[config.mk]
export PLATFORM = asap7
export DESIGN_NAME = id_pipe_chain
export DESIGN_NICKNAME = d
export VERILOG_FILES = /design/src/rtl/id_pipe_pkg.sv /design/src/rtl/id_pipe_stage.sv /design/src/rtl/id_pipe_chain.sv
export SDC_FILE = /design/constraint.sdc
export NUM_CORES = 1
export LEC_CHECK = 0
export ABC_AREA = 1
export BUFFER_PORTS_ARGS = -buffer_cell BUFx2_ASAP7_75t_R
export CAP_MARGIN = 30
export CORE_MARGIN = 0.75
export CORE_UTILIZATION = 39
export CORNER = TC
export CTS_CLUSTER_DIAMETER = 15
export CTS_CLUSTER_SIZE = 25
export DETAILED_ROUTE_END_ITERATION = 8
export GPL_TIMING_DRIVEN = 0
export PLACE_DENSITY = 0.66
export SLEW_MARGIN = 20
export SYNTH_ARGS = -nofsm -noshare
export SYNTH_HDL_FRONTEND = slang
export SYNTH_HIERARCHICAL = 1
export SYNTH_MINIMUM_KEEP_SIZE = 0
export SYNTH_SLANG_ARGS = --single-unit
export TNS_END_PERCENT = 1
[constraint.sdc]
# times in ps, capacitances in fF
create_clock -name clk -period 330 [get_ports clk]
set_clock_uncertainty 10 [all_clocks]
set_input_delay 66 -clock clk [delete_from_list [all_inputs] [get_ports clk]]
set_output_delay 66 -clock clk [all_outputs]
set_load 2 [all_outputs]
[src/rtl/id_pipe_pkg.sv]
// Shared constants, helpers and types for the elastic identity pipeline.
package id_pipe_pkg;

    localparam int MAX_DEPTH     = 16;
    localparam int DEFAULT_WIDTH = 16;

    function automatic int cnt_width(input int depth);
        return $clog2(depth + 1);
    endfunction

    // Modules declare their own WIDTH-sized word; this is the default-width form.
    typedef logic signed [DEFAULT_WIDTH-1:0] word_t;

endpackage

[src/rtl/id_pipe_stage.sv]
// One registered identity stage with a valid/ready handshake on each side.
module id_pipe_stage
    import id_pipe_pkg::*;
#(
    parameter int WIDTH = DEFAULT_WIDTH
) (
    input  logic                    clk,
    input  logic                    rst,
    input  logic                    flush,
    input  logic signed [WIDTH-1:0] up_data,
    input  logic                    up_valid,
    output logic                    up_ready,
    output logic signed [WIDTH-1:0] dn_data,
    output logic                    dn_valid,
    input  logic                    dn_ready
);

    typedef logic signed [WIDTH-1:0] stage_word_t;

    stage_word_t data_p0;
    logic        vld_p0;

    // An empty stage always accepts, so bubbles collapse under backpressure.
    assign up_ready = !vld_p0 || dn_ready;

    always_ff @(posedge clk or posedge rst) begin
        if (rst) begin
            vld_p0  <= 1'b0;
            data_p0 <= '0;
        end else if (flush) begin
            vld_p0 <= 1'b0;
        end else if (up_valid && up_ready) begin
            vld_p0  <= 1'b1;
            data_p0 <= up_data;
        end else if (dn_ready) begin
            vld_p0 <= 1'b0;
        end
    end

    assign dn_data  = data_p0;
    assign dn_valid = vld_p0;

endmodule

[src/rtl/id_pipe_chain.sv]
// DEPTH registered identity stages in series, with flush and occupancy count.
module id_pipe_chain
    import id_pipe_pkg::*;
#(
    parameter int WIDTH = DEFAULT_WIDTH,
    parameter int DEPTH = 2,
    parameter int CNT_W = cnt_width(DEPTH)
) (
    input  logic                    clk,
    input  logic                    rst,
    input  logic signed [WIDTH-1:0] x,
    input  logic                    x_valid,
    output logic                    x_ready,
    input  logic                    flush,
    output logic signed [WIDTH-1:0] y,
    output logic                    y_valid,
    input  logic                    y_ready,
    output logic [CNT_W-1:0]        occupancy
);

    typedef logic signed [WIDTH-1:0] chain_word_t;

    if (DEPTH < 1 || DEPTH > MAX_DEPTH) begin : g_bad_depth
        $error("id_pipe_chain: DEPTH out of range");
    end

    // Index i is the upstream side of stage i; index DEPTH is the output.
    chain_word_t dat [DEPTH+1];
    logic        vld [DEPTH+1];
    logic        rdy [DEPTH+1];

    assign dat[0]     = x;
    assign vld[0]     = x_valid;
    assign rdy[DEPTH] = y_ready;
    assign x_ready    = rdy[0];

    for (genvar i = 0; i < DEPTH; i++) begin : g_stage
        id_pipe_stage #(
            .WIDTH(WIDTH)
        ) u_stage (
            .clk      (clk),
            .rst      (rst),
            .flush    (flush),
            .up_data  (dat[i]),
            .up_valid (vld[i]),
            .up_ready (rdy[i]),
            .dn_data  (dat[i+1]),
            .dn_valid (vld[i+1]),
            .dn_ready (rdy[i+1])
        );
    end

    assign y       = dat[DEPTH];
    assign y_valid = vld[DEPTH];

    logic in_xfer;
    logic out_xfer;

    assign in_xfer  = x_valid && x_ready;
    assign out_xfer = y_valid && y_ready;

    always_ff @(posedge clk or posedge rst) begin
        if (rst) begin
            occupancy <= '0;
        end else if (flush) begin
            occupancy <= '0;
        end else if (in_xfer && !out_xfer) begin
            occupancy <= occupancy + CNT_W'(1);
        end else if (!in_xfer && out_xfer) begin
            occupancy <= occupancy - CNT_W'(1);
        end
    end

endmodule
==> results of run 1 <==
[synthesized netlist by cell type]
library cell / instances
NAND2x2: 4
XNOR2x2: 1
NOR3x1: 32
BUFx4f: 2
INVx8: 2
INVx1: 42
AND2x4: 1
TIEHIx1: 3
NAND3x1: 1
XOR2x1: 1
NAND2x1: 2
BUFx12f: 4
NOR2x2: 22
AO21x1: 2
BUFx6f: 2
INVx2: 2
DFFASRHQNx1: 36
NOR2x1: 15
AOI21x1: 33
INVx3: 1
AND2x2: 1
OAI21x1: 5
[cells by family after synthesis]
group	share of synthesized area, %
AND/OR/NAND/NOR	32.33
buffers and inverters	11.65
AO/OA/AOI/OAI	13.79
flip-flops	40.84
other	0.3927
XOR/XNOR	1.003
[through the flow]
stage | TNS (ps) | setup WS [ps] | cells
2_1_floorplan | -7.356 | -5.233 | 247
3_3_place_gp | -121.7 | -45.74 | 355
3_5_place_dp | -123.0 | -46.57 | 355
4_1_cts | 0 | 6.007 | 366
5_1_grt | 0 | 9.360 | 369
6_report | 0 | 19.24 | 369
[metal layers]
layer / vias up / track usage [%]
M1: 790 / -
M2: 1001 / 12.28
M3: 58 / 11.35
M4: 26 / 1.831
M5: 0 / 1.717
M6: 0 / 0
M7: - / 0
[area by class of cell]
cell class / count / area [um^2]
Buffer: 7 / 1.312
Clock buffer: 8 / 0.6853
Fill cell: 468 / 43.97
Inverter: 47 / 2.318
Multi-Input combinational cell: 120 / 15.75
Sequential cell: 36 / 13.65
Tap cell: 68 / 1.983
Tie cell: 36 / 1.575
Timing Repair Buffer: 47 / 3.528
[cell usage in the layout, fill, tap and decap left out]
cell type     n
NOR2x2       22
INVx3         1
NAND3x1       1
AND2x2        1
BUFx8         1
TIEHIx1      36
AND2x4        1
XOR2x1        1
BUFx2        47
AO21x1        2
BUFx4f        2
NOR3x1       32
BUFx3         7
XNOR2x2       1
NOR2x1       15
INVx2         2
BUFx12f       3
AOI21x1      33
BUFx6f        2
NAND2x1       2
INVx8         2
NAND2x2       4
OAI21x1       5
INVx1        42
DFFASRHQNx1  36
[worst max-delay path, stage by stage (launching register included)]
cell         delay (ps)
DFFASRHQNx1          75
NOR2x2               26
INVx8                10
NOR2x2               18
INVx8                10
BUFx12f              21
BUFx3                21
[power breakdown]
part,switching [mW],internal (mW)
Combinational,0.0799,0.0516
Clock,0.0396,0.0315
Sequential,0.00738,0.145
[worst paths after layout]
check | start | to | slack, ps
worst max-delay path | g_stage[1].u_stage/dn_valid | x_ready | 19
worst min-delay path | rst | occupancy[0] | 19
worst max register to register | g_stage[1].u_stage/dn_valid | g_stage[0].u_stage/dn_data[10] | 52
worst min register to register | occupancy[0] | occupancy[0] | 51
max in group asynchronous | rst | g_stage[1].u_stage/dn_data[12] | 220
min in group clk | x[3] | g_stage[0].u_stage/dn_data[3] | 24
[sequential cells by signal, indices dropped and copies added (netlist names)]
register,count
g_stage.u_stage/dn_valid,2
occupancy,2
g_stage.u_stage/dn_data,32
[what timing repair did]
item,CTS,global route
endpoints found under the hold margin,0,2
pin swaps,1,1
setup endpoints to repair,3,1
cloned,0,0
hold buffers,0,1
setup buffers,4,2
gates resized for setup,1,0
==> impl_metrics.py, run 1 <==
metrics = {
    "clock_network": {
        "clock_latency_ps": 50,
        "path_clk_slew_ps": 32,
        "htree_levels": 2,
        "cts_tree": "built",
        "cts-root-buf": "BUFx2",
        "cts.path.max_buffers": 2,
        "cts_made_buffers": 5,
        "clkSinkCount": 36,
    },
    "die": {
        "die_h_um": 10.76,
        "io_pins": 41,
        "start_util_pct": 39.42,
        "fp.dieArea_um2": 115.7,
        "core_area_um2": 84.77,
        "die_x_um": 10.76,
        "std_cell_rows": 34,
    },
    "timing": {
        "max_freq_mhz": 3218,
        "hold_ws_ps": 19.00,
        "relSlewSlack_pct": 53.31,
        "rsz0062_at_grt": "false",
        "finalHoldViolCount": 0,
        "fin_crit_ps": 310.8,
        "drv_slew": 0,
        "max_slew.worst_pin.slew_ps": 149.4,
        "setup_viol": 0,
        "layout_worst_path_cycle_share_pct": 94.17,
    },
    "pwr": {
        "power.total_mw": 0.3548,
        "p_leak_nw": 26.74,
        "vdd_ir_drop_max_mv": 2.223,
        "pwr_density_cell_mw_per_mm2": 8697,
    },
    "setup_path": {
        "path_max_fanout": 12,
        "critPathArrivalTime_ps": 235,
        "cp-start-kind": "flip-flop",
        "worstSetupPathType": "flip-flop to output pin",
        "crit_required_ps": 254,
        "reg2regPathDepth": 8,
        "crit_path_end_kind": "output pin",
    },
    "drt": {
        "ant_nets": 0,
        "drc_errors": 0,
        "wl_m2_um": 192,
        "dr.pass1.iters": 2,
        "wl_m4_um": 27,
        "num_vias": 1875,
        "dr_wl_m3_um": 233,
        "routed_wl_um": 473,
        "drtIter0Drc": 20,
        "routed.top_layer": "M5",
        "avgRoutedWirePerCell_um": 1.282,
        "vias_per_cell": 5.081,
    },
    "place": {
        "dp_hpwl_um": 396.9,
        "post_dp_cell_area_um2": 39.76,
        "port_buffers": 40,
        "gp_congestion": 0.5214,
    },
    "layout": {
        "nets": 321,
        "final_util_pct": 48.13,
        "syn_to_final_growth_pct": 22.08,
        "num_antenna_cells": 0,
        "drive_gt1_share_pct": 31.89,
        "fin_area_um2": 40.79,
    },
    "grt": {
        "grt_max_degree": 18,
        "grt_pass1_wl_um": 812,
        "grt_pass1_vias": 1868,
        "grt_use_total_pct": 5.568,
        "overflow": 0,
    },
    "synthesis": {
        "ys_seq_elements": 36,
        "synth.avg_cell_area_um2": 0.1562,
        "yosysWarnings": 34,
        "seq_area_frac_synth_pct": 40.84,
        "synthTopCellsByArea": "DFFASRHQNx1 41%, NOR3x1 15%, AOI21x1 12%, NOR2x2 9.6%, INVx1 5.5%",
        "ys_types": 22,
        "synth_top_area_share_pct": 40.84,
        "synth.cell_area_um2": 33.42,
        "synth_cells": 214,
        "synth_top_cell_by_area": "DFFASRHQNx1",
    },
    "run": {
        "cap_violations": 0,
    },
    "run_status": {
        "status": "complete, no violations",
    },
    "min_path": {
        "min-delay-path-class": "input pin to async pin",
    },
}
No activity file was read; power rests on OpenSTA's default activity.
==> run 2, diff against run 1 <==
Settings changed: CORE_MARGIN 0.75 to 2, GPL_TIMING_DRIVEN 0 to not set.
==> impl_metrics.py, run 2 (same netlist as run 1, synthesis figures left out) <==
metrics = {
    "drt": {
        "drc_errors": 0,
        "routed_wl_um": 519,
        "drtIter0Drc": 35,
        "avgRoutedWirePerCell_um": 1.422,
        "ant_nets": 0,
        "dr.pass1.iters": 2,
        "vias_per_cell": 5.082,
        "num_vias": 1855,
    },
    "timing": {
        "fin_crit_ps": 316.3,
        "setup_viol": 0,
        "relSlewSlack_pct": 54.77,
        "drv_slew": 0,
        "finalHoldViolCount": 0,
        "max_slew.worst_pin.slew_ps": 144.7,
        "hold_ws_ps": 18.42,
        "layout_worst_path_cycle_share_pct": 95.86,
        "rsz0062_at_grt": "false",
        "max_freq_mhz": 3161,
    },
    "clock_network": {
        "cts_tree": "built",
        "path_clk_slew_ps": 31,
        "clkSinkCount": 36,
        "cts.path.max_buffers": 2,
        "cts-root-buf": "BUFx2",
        "cts_resized": 0,
        "clock_latency_ps": 51,
        "htree_levels": 2,
        "cts_made_buffers": 5,
    },
    "layout": {
        "final_cell_mix": "46 x BUFx2, 42 x INVx1, 36 x DFFASRHQNx1, 36 x TIEHIx1, 33 x AOI21x1",
        "largest_reg_flops": 32,
        "final_common_cell": "BUFx2",
        "nets": 320,
        "drive_gt1_share_pct": 31.44,
        "syn_to_final_growth_pct": 19.59,
        "num_antenna_cells": 0,
    },
    "setup_path": {
        "worstSetupPathType": "flip-flop to output pin",
        "cp-start-kind": "flip-flop",
        "crit_path_end_kind": "output pin",
        "ff2ff_setup_slack_ps": 30,
        "reg2regPathDepth": 9,
        "path_max_fanout": 17,
        "crit_required_ps": 254,
        "critPathArrivalTime_ps": 240,
    },
    "die": {
        "core_area_um2": 81.79,
        "die_x_um": 13.26,
        "io_pins": 41,
        "start_util_pct": 40.86,
        "die_h_um": 13.26,
        "std_cell_rows": 33,
        "fp.dieArea_um2": 175.7,
    },
    "min_path": {
        "min-delay-path-class": "input pin to async pin",
    },
    "pwr": {
        "p_leak_nw": 24.96,
        "power.total_mw": 0.3577,
        "vdd_ir_drop_max_mv": 2.350,
        "pwr_density_cell_mw_per_mm2": 8950,
    },
    "grt": {
        "grt_max_degree": 20,
        "overflow": 0,
        "grt_pass1_vias": 1731,
        "grt_use_total_pct": 3.757,
        "grt_pass1_wl_um": 861,
    },
    "run_status": {
        "status": "complete, no violations",
    },
    "place": {
        "dp_hpwl_um": 428,
        "port_buffers": 40,
        "gp_congestion": 0.5271,
    },
    "run": {
        "cap_violations": 0,
    },
}
## run 2: changes by cell type in the layout (fill, tap and decap cells not counted), sizes merged
cell | before | now
BUF | 62 | 60
## run 2: critical path, stage by stage, from the launching register on
cell,delay [ps]
DFFASRHQNx1,76
NOR2x2,27
INVx8,18
NOR2x2,24
INVx8,13
BUFx2,24
## run 2: what timing repair did
item	CTS	global route
hold buffers	1	0
setup buffers	0	10
setup endpoints to repair	0	1
hold endpoints to repair	1	0
## run 2: path summary, 6_finish.rpt
check	endpoint	startpoint
setup / recovery	x_ready	g_stage[1].u_stage/dn_valid
hold / removal	occupancy[0]	rst
setup reg to reg	occupancy[1]	g_stage[1].u_stage/dn_valid
hold reg to reg	occupancy[0]	occupancy[0]
max in group asynchronous	g_stage[1].u_stage/dn_data[0]	rst
min in group clk	g_stage[0].u_stage/dn_data[5]	x[5]
## run 2: stage by stage
stage	util [%]	cells	TNS [ps]	cell area, um^2	worst slack [ps]
floorplan	-	247	-7.356	34.86	-5.233
global placement	46.83	347	0	38.30	34.73
detailed placement	46.83	347	0	38.30	28.76
CTS	47.79	355	0	39.09	4.314
global route	48.86	365	0	39.96	5.462
finish	48.86	365	0	39.96	13.66
## run 2: metal layers
metal | track usage, % | routed length (um) | vias to the layer above
M3 | 6.944 | 241 | 61
M1 | - | - | 788
M2 | 8.283 | 215 | 980
M4 | 1.514 | 33 | 26
M7 | 0 | 0 | -
M6 | 0 | 0 | 0
M5 | 1.733 | 28 | 0
## run 2: power by group
part / total (mW) / switching (mW) / leakage (nW) / internal (mW)
Clock: 0.0766 / 0.0409 / 0.819 / 0.0357
Sequential: 0.152 / 0.00745 / 6.73 / 0.145
Combinational: 0.129 / 0.0798 / 17.4 / 0.0491
## run 2: final cells by class
cell class,count,area [um^2]
inverter,47,2.318
fill,431,41.83
timing repair buffer,53,4.039
clock buffer,7,0.7144
multi-input combinational,120,15.75
tie,36,1.575
sequential,36,13.65
tap,66,1.925
==> run 3, diff against run 2 <==
Settings changed: ABC_AREA 1 to not set, PLACE_DENSITY 0.66 to 0.67.
==> impl_metrics.py, run 3 <==
metrics = {
    "clock_network": {
        "htree_levels": 2,
        "path_clk_slew_ps": 36,
        "cts_setup_buffers": 0,
        "cts-root-buf": "BUFx2",
        "clock_latency_ps": 53,
        "cts_tree": "built",
        "cts_made_buffers": 5,
        "cts.path.max_buffers": 2,
        "cts_resized": 0,
        "clkSinkCount": 36,
    },
    "synthesis": {
        "synthAdderAreaFrac_pct": 0,
        "synth_comb_area_leader": "simple AND/OR/NAND/NOR gates",
        "synth.cell_area_um2": 26.22,
        "synth_top_area_share_pct": 52.06,
        "synth_ff_type": "DFFASRHQNx1",
        "seq_area_frac_synth_pct": 52.06,
        "synth.avg_cell_area_um2": 0.1448,
        "synth_simple_gate_area_share_pct": 18.30,
        "synth_compound_area_share_pct": 16.35,
        "synthXorXnorAreaFrac_pct": 0,
        "synth_most_common_cell": "INVx1",
        "synth_cells": 181,
        "ys_types": 25,
        "yosysWarnings": 34,
        "synth_common_cells": "41 x INVx1, 36 x DFFASRHQNx1, 34 x OA21x2",
        "synthArstFlopShare_pct": 100.0,
        "synthTopCellsByArea": "DFFASRHQNx1 52%, OA21x2 13%, OR4x1 7.8%, INVx1 6.8%, OR4x2 5.8%",
        "ys_seq_elements": 36,
        "synth_top_cell_by_area": "DFFASRHQNx1",
    },
    "layout": {
        "drive_gt1_share_pct": 43.75,
        "nets": 276,
        "final_cell_mix": "48 x BUFx2, 40 x INVx1, 36 x DFFASRHQNx1, 36 x TIEHIx1, 34 x OA21x2",
        "instances_no_fill": 314,
        "largest_reg_flops": 32,
        "final_common_cell": "BUFx2",
        "num_antenna_cells": 0,
        "syn_to_final_growth_pct": 22.25,
    },
    "setup_path": {
        "cp-start-kind": "flip-flop",
        "worstSetupPathType": "flip-flop to output pin",
        "critPathArrivalTime_ps": 223,
        "crit_required_ps": 254,
        "crit_path_end_kind": "output pin",
        "path_max_fanout": 5,
        "slowest_stage": "DFFASRHQNx1",
        "crit_chain": "NOR2x2, INVx1, NOR2x2, INVx2, BUFx2",
        "slowest_delay_ps": 77,
        "critPathMostFrequentCell": "NOR2x2",
    },
    "place": {
        "port_buffers": 40,
        "dp_hpwl_um": 405.1,
        "gp_congestion": 0.5468,
        "dp_cells": 305,
    },
    "drt": {
        "num_vias": 1863,
        "vias_per_cell": 5.933,
        "drc_errors": 0,
        "dr.pass1.iters": 2,
        "avgRoutedWirePerCell_um": 1.748,
        "drtIter0Drc": 55,
        "ant_nets": 0,
        "routed_wl_um": 549,
    },
    "pwr": {
        "seq_power_share_pct": 47.6,
        "vdd_ir_drop_max_mv": 2.013,
        "p_comb_share_pct": 29.5,
        "pwr_density_cell_mw_per_mm2": 9805,
        "p_leak_nw": 21.00,
        "p_switching_mw": 0.09675,
        "swShare_pct": 30.79,
        "p_clk_share_pct": 22.9,
        "p_int_mw": 0.2174,
    },
    "min_path": {
        "min-delay-path-class": "input pin to async pin",
    },
    "timing": {
        "finalSetupTns_ps": 0,
        "max_slew.worst_pin.slew_ps": 153.7,
        "layout_worst_path_cycle_share_pct": 90.65,
        "max_freq_mhz": 3343,
        "setup_viol": 0,
        "rsz0062_at_grt": "false",
        "drv_slew": 0,
        "finalHoldViolCount": 0,
        "relSlewSlack_pct": 51.97,
        "fin_crit_ps": 299.1,
    },
    "run": {
        "cap_violations": 0,
    },
    "grt": {
        "grt_use_total_pct": 4.561,
        "grt_pass1_wl_um": 882,
        "grt_pass1_vias": 1756,
        "overflow": 0,
        "grt_max_degree": 21,
    },
    "die": {
        "std_cell_rows": 29,
        "core_area_um2": 63.42,
        "die_x_um": 12.20,
        "die_h_um": 12.20,
        "io_pins": 41,
        "fp.dieArea_um2": 148.8,
        "start_util_pct": 41.33,
    },
    "run_status": {
        "status": "complete, no violations",
    },
}
-- run 3: layer usage --
layer | wire (um) | GRT usage (%) | up-vias
M7 | 0 | 0 | -
M6 | 0 | 0 | 0
M5 | 37 | 2.289 | 0
M4 | 42 | 1.965 | 32
M3 | 242 | 7.831 | 97
M2 | 228 | 10.46 | 1018
M1 | - | - | 716
-- run 3: through the flow --
step	power [mW]	worst slack, ps	hold WS, ps	util, %	area [um^2]
6_report	0.3142	30.86	13.12	50.53	32.05
5_1_grt	0.3273	21.38	12.04	50.53	32.05
4_1_cts	0.3172	30.81	13.97	50.53	32.05
3_5_place_dp	0.2465	54.65	61.27	49.33	31.29
3_3_place_gp	0.2463	59.14	61.16	49.33	31.29
2_1_floorplan	0.2200	0.6667	39.96	-	27.69
-- run 3: power by group through the flow --
| stage | logic, mW | clock network [mW] | registers, mW |
|---|---|---|---|
| final | 0.0927 | 0.0720 | 0.150 |
| after global routing | 0.0986 | 0.0781 | 0.151 |
| after CTS | 0.0940 | 0.0736 | 0.150 |
| after detailed placement | 0.0935 | 0 | 0.153 |
| after global placement | 0.0934 | 0 | 0.153 |
| after floorplan | 0.0677 | 0 | 0.152 |
-- run 3: what timing repair did --
action | in CTS | in global routing
setup endpoints to repair | 0 | 0
endpoints found under the hold margin | 2 | 0
hold buffers | 1 | 0
-- run 3: final cells by class --
type	count	area (um^2)
fill	364	31.38
sequential	36	13.65
multi-input combinational	86	9.083
timing repair buffer	44	3.251
inverter	46	2.114
tap	58	1.691
tie	36	1.575
clock buffer	8	0.6853
-- run 3: logic make-up (layout without fill, tap and decap cells) --
group                  after synthesis  after routing
buffers and inverters               56             98
AOI/OAI and AO/OA                   41             41
DFF                                 36             36
and+or+nand+nor                     45             45
other                                3             36
-- run 3: path summary, 6_finish.rpt --
kind	start	to	slack [ps]	cells past startpoint
min in group clk	x_valid	g_stage[0].u_stage/dn_valid	30	2
setup reg to reg	g_stage[1].u_stage/dn_valid	occupancy[1]	80	7
hold / removal	rst	occupancy[1]	13	3
max in group asynchronous	rst	g_stage[1].u_stage/dn_data[9]	220	3
setup / recovery	g_stage[1].u_stage/dn_valid	x_ready	31	5
hold reg to reg	g_stage[1].u_stage/dn_data[7]	g_stage[1].u_stage/dn_data[7]	60	2
-- run 3: worst max-delay path: cells and delay by family, from the launching register on --
family / cells / cell delay [ps]
simple gates: 2 / 30
buf+inv: 3 / 62
flops: 1 / 77
